[src/rtl/audio_frame_scheduler_if.sv]
// Job/result handshake between the frame scheduler and the shared HRTF/DSP engine.
// The scheduler is the master (issues jobs); the engine is the slave (returns results).
interface audio_frame_scheduler_if #(
    parameter int unsigned NUM_SRC = 4
);
    localparam int unsigned SRC_W = (NUM_SRC > 1) ? $clog2(NUM_SRC) : 1;

    logic                    job_valid;
    logic                    job_ready;
    logic [SRC_W-1:0]        job_src;
    logic signed [23:0]      job_sample;
    logic                    res_valid;
    logic signed [23:0]      res_l;
    logic signed [23:0]      res_r;

    modport master (
        output job_valid, job_src, job_sample,
        input  job_ready, res_valid, res_l, res_r
    );

    modport slave (
        input  job_valid, job_src, job_sample,
        output job_ready, res_valid, res_l, res_r
    );
endinterface

[src/rtl/audio_frame_scheduler.sv]
// Per-frame scheduler: captures the I2S sample, issues one engine job per enabled source,
// accumulates L/R results and presents the saturated mix at the next frame boundary.
module audio_frame_scheduler #(
    parameter int unsigned NUM_SRC = 4,
    parameter int unsigned ACC_W   = 26
) (
    input  logic                   clk_audio,
    input  logic                   reset,
    input  logic                   new_sample_pulse,
    input  logic signed [23:0]     l_data_rx,
    input  logic signed [23:0]     r_data_rx,
    output logic signed [23:0]     l_data_tx,
    output logic signed [23:0]     r_data_tx,
    input  logic [NUM_SRC-1:0]     src_enable,
    audio_frame_scheduler_if.master eng,
    output logic                   busy,
    output logic                   overrun,
    output logic [7:0]             overrun_cnt,
    output logic [15:0]            frame_count
);
    localparam int unsigned SRC_W = (NUM_SRC > 1) ? $clog2(NUM_SRC) : 1;

    typedef enum logic [2:0] {IDLE, ISSUE, WAIT, SAT, DONE, DRAIN} state_t;

    state_t                    state_q, state_d;
    logic [SRC_W-1:0]          src_q, src_d;
    logic [NUM_SRC-1:0]        en_q, en_d;
    logic signed [ACC_W-1:0]   acc_l_q, acc_l_d, acc_r_q, acc_r_d;
    logic signed [23:0]        pend_l_q, pend_l_d, pend_r_q, pend_r_d;
    logic signed [23:0]        tx_l_q, tx_l_d, tx_r_q, tx_r_d;
    logic signed [23:0]        smp_q, smp_d, nxt_smp_q, nxt_smp_d;
    logic                      abort_q, abort_d;
    logic                      overrun_q, overrun_d;
    logic [7:0]                ovr_cnt_q, ovr_cnt_d;
    logic [15:0]               frame_q, frame_d;

    logic [24:0]               rx_sum;
    logic signed [23:0]        mono;
    logic [SRC_W:0]            first_new, first_cur, next_cur;

    // Returns {found, index} of the lowest enabled source at or above 'from'.
    function automatic logic [SRC_W:0] find_en(input logic [NUM_SRC-1:0] en,
                                               input logic [SRC_W:0] from);
        logic [SRC_W:0] r;
        r = '0;
        for (int unsigned i = 0; i < NUM_SRC; i++) begin
            if (!r[SRC_W] && en[i] && (i >= 32'(from)))
                r = {1'b1, SRC_W'(i)};
        end
        return r;
    endfunction

    function automatic logic signed [23:0] clamp24(input logic signed [ACC_W-1:0] a);
        if (a[ACC_W-1:23] == '0 || a[ACC_W-1:23] == '1)
            return a[23:0];
        else
            return a[ACC_W-1] ? 24'sh800000 : 24'sh7FFFFF;
    endfunction

    always_comb begin
        rx_sum    = {l_data_rx[23], l_data_rx} + {r_data_rx[23], r_data_rx};
        mono      = rx_sum[24:1];
        first_new = find_en(src_enable, '0);
        first_cur = find_en(en_q, '0);
        next_cur  = find_en(en_q, {1'b0, src_q} + (SRC_W+1)'(1));
    end

    always_comb begin
        state_d   = state_q;
        src_d     = src_q;
        en_d      = en_q;
        acc_l_d   = acc_l_q;
        acc_r_d   = acc_r_q;
        pend_l_d  = pend_l_q;
        pend_r_d  = pend_r_q;
        tx_l_d    = tx_l_q;
        tx_r_d    = tx_r_q;
        smp_d     = smp_q;
        nxt_smp_d = nxt_smp_q;
        abort_d   = abort_q;
        overrun_d = 1'b0;
        ovr_cnt_d = ovr_cnt_q;
        frame_d   = frame_q;

        // A pulse always opens a new frame; in a busy state it is also an overrun.
        if (new_sample_pulse) begin
            frame_d   = frame_q + 16'd1;
            en_d      = src_enable;
            nxt_smp_d = mono;
            acc_l_d   = '0;
            acc_r_d   = '0;
            if (state_q != ISSUE)
                smp_d = mono;
            if (state_q == IDLE || state_q == DONE) begin
                tx_l_d = pend_l_q;
                tx_r_d = pend_r_q;
            end else begin
                overrun_d = 1'b1;
                if (ovr_cnt_q != 8'hFF)
                    ovr_cnt_d = ovr_cnt_q + 8'd1;
            end
        end

        case (state_q)
            IDLE, DONE: begin
                if (new_sample_pulse) begin
                    if (first_new[SRC_W]) begin
                        src_d   = first_new[SRC_W-1:0];
                        state_d = ISSUE;
                    end else begin
                        pend_l_d = '0;
                        pend_r_d = '0;
                        state_d  = DONE;
                    end
                end
            end
            ISSUE: begin
                if (new_sample_pulse)
                    abort_d = 1'b1;
                if (eng.job_ready)
                    state_d = (abort_q || new_sample_pulse) ? DRAIN : WAIT;
            end
            WAIT: begin
                if (new_sample_pulse) begin
                    if (!eng.res_valid)
                        state_d = DRAIN;
                    else if (first_new[SRC_W]) begin
                        src_d   = first_new[SRC_W-1:0];
                        state_d = ISSUE;
                    end else begin
                        pend_l_d = '0;
                        pend_r_d = '0;
                        state_d  = DONE;
                    end
                end else if (eng.res_valid) begin
                    acc_l_d = acc_l_q + {{(ACC_W-24){eng.res_l[23]}}, eng.res_l};
                    acc_r_d = acc_r_q + {{(ACC_W-24){eng.res_r[23]}}, eng.res_r};
                    if (next_cur[SRC_W]) begin
                        src_d   = next_cur[SRC_W-1:0];
                        state_d = ISSUE;
                    end else begin
                        state_d = SAT;
                    end
                end
            end
            SAT: begin
                if (new_sample_pulse) begin
                    if (first_new[SRC_W]) begin
                        src_d   = first_new[SRC_W-1:0];
                        state_d = ISSUE;
                    end else begin
                        pend_l_d = '0;
                        pend_r_d = '0;
                        state_d  = DONE;
                    end
                end else begin
                    pend_l_d = clamp24(acc_l_q);
                    pend_r_d = clamp24(acc_r_q);
                    state_d  = DONE;
                end
            end
            DRAIN: begin
                // The sample of the newest frame was parked while an aborted job was held.
                if (!new_sample_pulse && eng.res_valid) begin
                    abort_d = 1'b0;
                    smp_d   = nxt_smp_q;
                    if (first_cur[SRC_W]) begin
                        src_d   = first_cur[SRC_W-1:0];
                        state_d = ISSUE;
                    end else begin
                        pend_l_d = '0;
                        pend_r_d = '0;
                        state_d  = DONE;
                    end
                end
            end
            default: state_d = IDLE;
        endcase
    end

    always_ff @(posedge clk_audio) begin
        if (reset) begin
            state_q   <= IDLE;
            src_q     <= '0;
            en_q      <= '0;
            acc_l_q   <= '0;
            acc_r_q   <= '0;
            pend_l_q  <= '0;
            pend_r_q  <= '0;
            tx_l_q    <= '0;
            tx_r_q    <= '0;
            smp_q     <= '0;
            nxt_smp_q <= '0;
            abort_q   <= 1'b0;
            overrun_q <= 1'b0;
            ovr_cnt_q <= '0;
            frame_q   <= '0;
        end else begin
            state_q   <= state_d;
            src_q     <= src_d;
            en_q      <= en_d;
            acc_l_q   <= acc_l_d;
            acc_r_q   <= acc_r_d;
            pend_l_q  <= pend_l_d;
            pend_r_q  <= pend_r_d;
            tx_l_q    <= tx_l_d;
            tx_r_q    <= tx_r_d;
            smp_q     <= smp_d;
            nxt_smp_q <= nxt_smp_d;
            abort_q   <= abort_d;
            overrun_q <= overrun_d;
            ovr_cnt_q <= ovr_cnt_d;
            frame_q   <= frame_d;
        end
    end

    assign eng.job_valid  = (state_q == ISSUE);
    assign eng.job_src    = src_q;
    assign eng.job_sample = smp_q;
    assign busy        = (state_q == ISSUE) || (state_q == WAIT) ||
                         (state_q == SAT)   || (state_q == DRAIN);
    assign overrun     = overrun_q;
    assign overrun_cnt = ovr_cnt_q;
    assign frame_count = frame_q;
    assign l_data_tx   = tx_l_q;
    assign r_data_tx   = tx_r_q;
endmodule

[src/flat_wrapper.sv]
// flat-port wrapper written by rule: the top's interface ports become plain ports
module audio_frame_scheduler_flat 
#(
    parameter int unsigned NUM_SRC = 4,
    parameter int unsigned ACC_W   = 26
)
  (clk_audio, reset, new_sample_pulse, l_data_rx, r_data_rx, l_data_tx, r_data_tx, src_enable, busy, overrun, overrun_cnt, frame_count, eng_job_valid, eng_job_src, eng_job_sample, eng_job_ready, eng_res_valid, eng_res_l, eng_res_r);
  audio_frame_scheduler_if #(.NUM_SRC(NUM_SRC)) eng_i ();
  input  logic clk_audio;
  input  logic reset;
  input  logic new_sample_pulse;
  input  logic signed [23:0] l_data_rx;
  input  logic signed [23:0] r_data_rx;
  output logic signed [23:0] l_data_tx;
  output logic signed [23:0] r_data_tx;
  input  logic [NUM_SRC-1:0] src_enable;
  output logic busy;
  output logic overrun;
  output logic [7:0] overrun_cnt;
  output logic [15:0] frame_count;
  output wire logic [$bits(eng_i.job_valid)-1:0] eng_job_valid;
  output wire logic [$bits(eng_i.job_src)-1:0] eng_job_src;
  output wire logic [$bits(eng_i.job_sample)-1:0] eng_job_sample;
  input wire logic [$bits(eng_i.job_ready)-1:0] eng_job_ready;
  input wire logic [$bits(eng_i.res_valid)-1:0] eng_res_valid;
  input wire logic [$bits(eng_i.res_l)-1:0] eng_res_l;
  input wire logic [$bits(eng_i.res_r)-1:0] eng_res_r;
  assign eng_job_valid = eng_i.job_valid;
  assign eng_job_src = eng_i.job_src;
  assign eng_job_sample = eng_i.job_sample;
  assign eng_i.job_ready = eng_job_ready;
  assign eng_i.res_valid = eng_res_valid;
  assign eng_i.res_l = eng_res_l;
  assign eng_i.res_r = eng_res_r;
  audio_frame_scheduler #(.NUM_SRC(NUM_SRC), .ACC_W(ACC_W)) u_core (.clk_audio(clk_audio), .reset(reset), .new_sample_pulse(new_sample_pulse), .l_data_rx(l_data_rx), .r_data_rx(r_data_rx), .l_data_tx(l_data_tx), .r_data_tx(r_data_tx), .src_enable(src_enable), .eng(eng_i), .busy(busy), .overrun(overrun), .overrun_cnt(overrun_cnt), .frame_count(frame_count));
endmodule
[config.mk]
export PLATFORM = ihp-sg13g2
export DESIGN_NAME = audio_frame_scheduler_flat
export DESIGN_NICKNAME = d
export VERILOG_FILES = /design/src/rtl/audio_frame_scheduler_if.sv /design/src/rtl/audio_frame_scheduler.sv /design/src/flat_wrapper.sv
export SDC_FILE = /design/constraint.sdc
export NUM_CORES = 1
export LEC_CHECK = 0
export BUFFER_PORTS_ARGS = -buffer_cell sg13g2_buf_2
export CAP_MARGIN = 20
export CORE_ASPECT_RATIO = 1.4
export CORE_MARGIN = 35
export CORE_UTILIZATION = 35
export DETAILED_ROUTE_END_ITERATION = 10
export HOLD_SLACK_MARGIN = 0.05
export PLACE_DENSITY_LB_ADDON = 0.1
export SYNTH_ARGS = -nofsm -noshare
export SYNTH_HDL_FRONTEND = slang
export SYNTH_SLANG_ARGS = --single-unit
[constraint.sdc]
create_clock -name clk_audio -period 3.7 [get_ports clk_audio]
set_clock_uncertainty 0.15 [all_clocks]
set_input_delay 0.925 -clock clk_audio [delete_from_list [all_inputs] [get_ports clk_audio]]
set_output_delay 0.925 -clock clk_audio [all_outputs]
set_load 0.05 [all_outputs]
==> results of run 1 <==
==> power by group <==
part | internal, mW | switching [mW]
clock network | 1.61 | 0.795
registers | 3.57 | 0.0709
logic | 0.369 | 0.816
total | 5.55 | 1.68
==> per-layer routing <==
metal	vias up	global-route usage (%)	routed length, um
Metal1	6664	-	-
Metal2	5359	14.83	29080
Metal3	118	10.94	27330
Metal4	2	0	524
Metal5	-	0	7
==> Yosys cell counts (all sizes together), types with 33 or more instances <==
master,number,area [um2]
inv,61,335.7
nand2,243,1767
a22oi,33,358.0
xnor2,98,1422
a21oi,217,1974
xor2,48,696.7
nor2,231,1677
dfrbpq,231,11320
nor3,39,368.3
nand3,39,353.8
and2,38,344.7
buf,136,1199
o21ai,137,1243
==> final timing paths <==
check        cells past startpoint           startpoint                         to
min reg2reg                      2  u_core.pend_r_q[20]       u_core.r_data_tx[20]
max                             13         r_data_rx[0]  u_core.eng.job_sample[22]
max reg2reg                     12    u_core.acc_l_q[0]         u_core.acc_l_q[25]
min                              2  u_core.pend_r_q[20]       u_core.r_data_tx[20]
==> area by class of cell <==
class | instances | area [um2]
clock buffer | 41 | 1860
clock inverter | 1 | 5.443
fill | 4518 | 40950
inverter | 61 | 335.7
multi-input combinational | 1308 | 12460
sequential | 231 | 11320
tie | 231 | 1677
timing repair buffer | 310 | 2624
==> registers in the layout, indices dropped and copies added (netlist names) <==
register               flops
u_core.eng.job_src         2
u_core.acc_l_q            26
u_core.acc_r_q            26
u_core.eng.job_sample     24
u_core.l_data_tx          24
u_core.overrun_cnt         8
u_core.pend_l_q           24
u_core.abort_q             1
u_core.pend_r_q           24
u_core.state_q             3
u_core.frame_count        16
u_core.r_data_tx          24
u_core.overrun             1
u_core.nxt_smp_q          24
u_core.en_q                4
==> kinds of logic after synthesis <==
group | count (synthesis) | share of synthesized area [%]
simple gates | 717 | 23.40
compound gates | 434 | 16.65
flops | 231 | 44.69
buf+inv | 197 | 6.062
xor+xnor | 146 | 8.369
mux | 11 | 0.8025
other cells | 1 | 0.02866
==> critical path, stage by stage <==
cell and delay (ns):
buf_2 0.07, a21oi_1 0.14, a221oi_1 0.15, nor3_1 0.23
nor2_1 0.10, a221oi_1 0.18, or4_2 0.17, a221oi_1 0.09
nor4_1 0.33, a21oi_1 0.10, nor3_1 0.26, xnor2_1 0.14
a221oi_1 0.15
==> through the flow <==
| step | area [um2] | total power, mW | std cells |
|---|---|---|---|
| finish | 30280 | 7.240 | 2183 |
| global route | 30280 | 7.533 | 2183 |
| CTS | 30280 | 7.304 | 2183 |
| detailed placement | 28420 | 4.870 | 2141 |
| global placement | 28420 | 4.862 | 2141 |
| floorplan | 26990 | 4.474 | 1967 |
==> metrics.txt, run 1 <==
status=complete, no violations; Total GRT Usage=6.352%; Post-Route Utilization=42.51%; Site Rows=83; worst endpoint required time=3.67 ns; Ys Warns=1; vias post-DR=12140; mapped cell area=0.02532 mm2; Netlist cell types=41; Ant. Diodes=0; # clock sinks=roughly 230; # H-tree levels=3; Nets=around 2300; Pleak=2673 nW; CTS resizes=0; grt total ovfl=0; Mapped Cells=1737; Setup WS pre-CTS=just over 0.4 ns; share of layout cells above drive strength 1=approximately an eighth; Max Slew Vio Count=0; CP startpoint kind=input port; P per Cell Area=239.1 mW/mm2; Crit Path Max Fanout=3; well tap count=0; die width=just under 300 um; final hold slack=0.1382 ns; detailed-placement wirelength estimate=between 40 and 50 mm; Final ANT Viol Nets=0; #FFs+latches synth=231; final hold violation count=0; Slew headroom=81.06%; worst setup margin=about 0.65 ns; final WL=around 57 mm; Tightest Hold Check Type=reg2reg; largest net degree at the start of global routing=9; Final setup viols=0; highest clock rate=327.4 MHz; final worst-path cycle share=82.55%; CTS tree=built; Worst IR Drop VDD=slightly above 0.006 V; Vert. Die Dim=around 390 um; Initial Util=between 30% and 40%; DRT iter0 DRCs=429; Max Cap Viol=0; Seq/Total Area, Yosys=44.69%; worst skew pair latency=around 0.26 ns; commonest register cell after synthesis=dfrbpq_1; Root Driver=buf_16; r2r setup slk=1.10 ns; most frequent cells in the layout=nand2_1, nor2_1, dfrbpq_1, tiehi, a21oi_1; Setup CP Type=in2reg; die area=about 0.12 mm2; crit end category=flip-flop; Slew @ Worst Pin=0.4749 ns; First-pass DRT Iterations=4; hold buffer count at cts=0; min Tclk post-route=3.054 ns; RePlAce Congestion=between 0.5 and 0.6; Post-CTS Repair Setup Buffers=0; wire per inst=26.09 um; Avg Inst Size Synth=about 15 um2; most common cell after layout, fill and taps aside=nand2_1; Layout area overhead=19.58%; Setup TNS Final=0 ns; I/O pin count=206; drt via density=5.563; initial antenna violation count=0; Residual DRC=0; maximum buffer depth of the clock tree=3; Port Buffers=205; Clk pin slew, worst setup/hold paths=0.02 ns; TritonCTS Buffers=38; Core Region=approximately 0.071 mm2; RSZ-0062 raised after global routing=false; vias in the first global route=12280; first-pass GRT wire length=86.05 mm; Critical Path AT=around 3 ns; max-fanout violation count=0
(Power assumes the default switching activity.)
==> run 2, diff against run 1 <==
==> constraint.sdc (replaced) <==
create_clock -name clk_audio -period 3.1 [get_ports clk_audio]
set_clock_uncertainty 0.15 [all_clocks]
set_input_delay 0.775 -clock clk_audio [delete_from_list [all_inputs] [get_ports clk_audio]]
set_output_delay 0.775 -clock clk_audio [all_outputs]
set_load 0.05 [all_outputs]
==> metrics.txt, run 2 (synthesized netlist as in run 1, its figures left out) <==
final WL=56.72 mm (-0.39%); # clock sinks=231 (unchanged); die width=297.3 um (unchanged); Worst IR Drop VDD=0.009982 V (+64%); hold buffer count at cts=0 (unchanged); detailed-placement wirelength estimate=46.45 mm (-0.33%); Metal4 Wirelength=621 um (+19%); Post-CTS Repair Setup Buffers=0 (unchanged); grt total ovfl=0 (unchanged); Metal3 Routed Length=27.00 mm (-1.2%); Pwr Total=8.652 mW (+20%); Clk pin slew, worst setup/hold paths=0.02 ns (about the same); Final setup viols=0 (unchanged); largest net degree at the start of global routing=9 (unchanged); First-pass DRT Iterations=4 (unchanged); CP max-delay cell=nor4_2; Initial Util=35.55% (unchanged); Setup CP Type=in2reg; I/O pin count=206 (unchanged); Ant. Diodes=0 (unchanged); max-fanout violation count=0 (unchanged); CTS resizes=0 (unchanged); Pleak=2661 nW (-0.42%); highest clock rate=354.0 MHz; P per Cell Area=284.7 mW/mm2 (+19%); Filler cells=4534 (+0.35%); DP Area=0.02852 mm2 (+0.36%); biggest regs=u_core.acc_l_q x26, u_core.acc_r_q x26; crit-path cells=buf_2 -> a21o_1 -> a221oi_1 -> nor3_1 -> or4_1 -> and2_1 -> nor4_2 -> nor4_1 -> nor4_2 -> nand2_1 -> and3_1 -> nor3_1 -> mux2_1; initial antenna violation count=0 (unchanged); Storage cell area=0.01132 mm2 (unchanged); Max Slew Vio Count=0 (unchanged); well tap count=0 (unchanged); min Tclk post-route=around 2.8 ns; worst endpoint required time=3.09 ns (-0.58 ns); vias in the first global route=12320 (+0.31%); most common cell after layout, fill and taps aside=nand2_1; RSZ-0062 raised after global routing=false; Largest stage delay, worst path=0.25 ns (-0.08 ns); Total GRT Usage=6.302% (-0.050 points); Tightest Hold Check Type=reg2reg; final design instance area without fill=0.03039 mm2 (+0.34%); # H-tree levels=3 (unchanged); Crit Path Max Fanout=5 (+2); Port Buffers=205 (unchanged); die area=0.1154 mm2 (unchanged); multi-input logic area=0.01246 mm2 (unchanged); final worst-path cycle share=91.12%; final hold violation count=0 (unchanged); most frequent cells in the layout=nand2_1, nor2_1, dfrbpq_1, tiehi, a21oi_1; Vert. Die Dim=388.3 um (unchanged); maximum buffer depth of the clock tree=3 (unchanged); Layout area overhead=19.99%; DRT iter0 DRCs=467 (+8.9%); worst skew pair latency=0.27 ns (about the same); RePlAce Congestion=0.5329 (-1.1%); status=complete, no violations; Max Cap Viol=0 (unchanged); TritonCTS Buffers=38 (unchanged); crit end category=flip-flop; Nets=2294 (+0.35%); first-pass GRT wire length=85.36 mm (-0.80%); Setup TNS Final=0 ns (unchanged); drt via density=5.478 (-1.5%); Residual DRC=0 (unchanged); vias post-DR=12000 (-1.2%); Core Region=0.07123 mm2 (unchanged); CP startpoint kind=input port; CTS tree=built; share of layout cells above drive strength 1=12.73% (+0.32 points); Root Driver=buf_16; Metal2 wire length=29.10 mm (about the same); Final ANT Viol Nets=0 (unchanged); Slew headroom=84.63% (+3.6 points); Site Rows=83 (unchanged); Slew @ Worst Pin=0.3854 ns (-0.08952 ns); wire per inst=25.89 um (-0.76%); Critical Path AT=2.82 ns (-0.21 ns)
run 2: cell count changes in the layout (fill, tap and decap cells not counted), sizes merged:
cell,change
buf,+8
run 2: layout make-up:
class	count	area share, %
clock inverter	1	0.01791
tie	231	5.517
sequential	231	37.24
timing repair buffer	318	8.975
clock buffer	41	6.120
multi-input combinational	1308	41.02
inverter	61	1.105
run 2: critical path, delay by kind of cell:
family,cells,cell delay [ns]
multiplexers,1,0.18
AND/OR/NAND/NOR,9,1.41
buffers and inverters,1,0.07
AO/OA/AOI/OAI,2,0.37
run 2: final timing paths:
kind,from,end,slack [ns],depth (start not counted)
setup / recovery,eng_res_r[0],u_core.acc_r_q[22],0.28,13
hold / removal,u_core.pend_r_q[11],u_core.r_data_tx[11],0.14,2
setup reg to reg,u_core.acc_r_q[0],u_core.acc_r_q[22],0.63,12
hold reg to reg,u_core.pend_r_q[11],u_core.r_data_tx[11],0.14,2
run 2: per-stage QoR:
step / setup slack (ns) / hold WS, ns / cells / utilization, %
after global routing: 0.09442 / 0.1452 / 2191 / 42.66
final: 0.2754 / 0.1369 / 2191 / 42.66
after CTS: 0.3106 / 0.1425 / 2191 / 42.66
after detailed placement: -0.0007370 / 0.1344 / 2149 / 40.04
after floorplan: 0.2901 / 0.1233 / 1967 / -
after global placement: 0.04816 / 0.1292 / 2149 / 40.04
run 2: report_power, final:
part	switching (mW)	internal, mW	total, mW
logic	0.968	0.456	1.42
clock network	0.949	1.92	2.88
registers	0.0860	4.26	4.35
run 2: routing by layer:
layer   track usage, %  share of wire [%]
Metal2           14.70                 51
Metal3           10.86                 48
Metal4               0                1.1
Metal5               0                  0
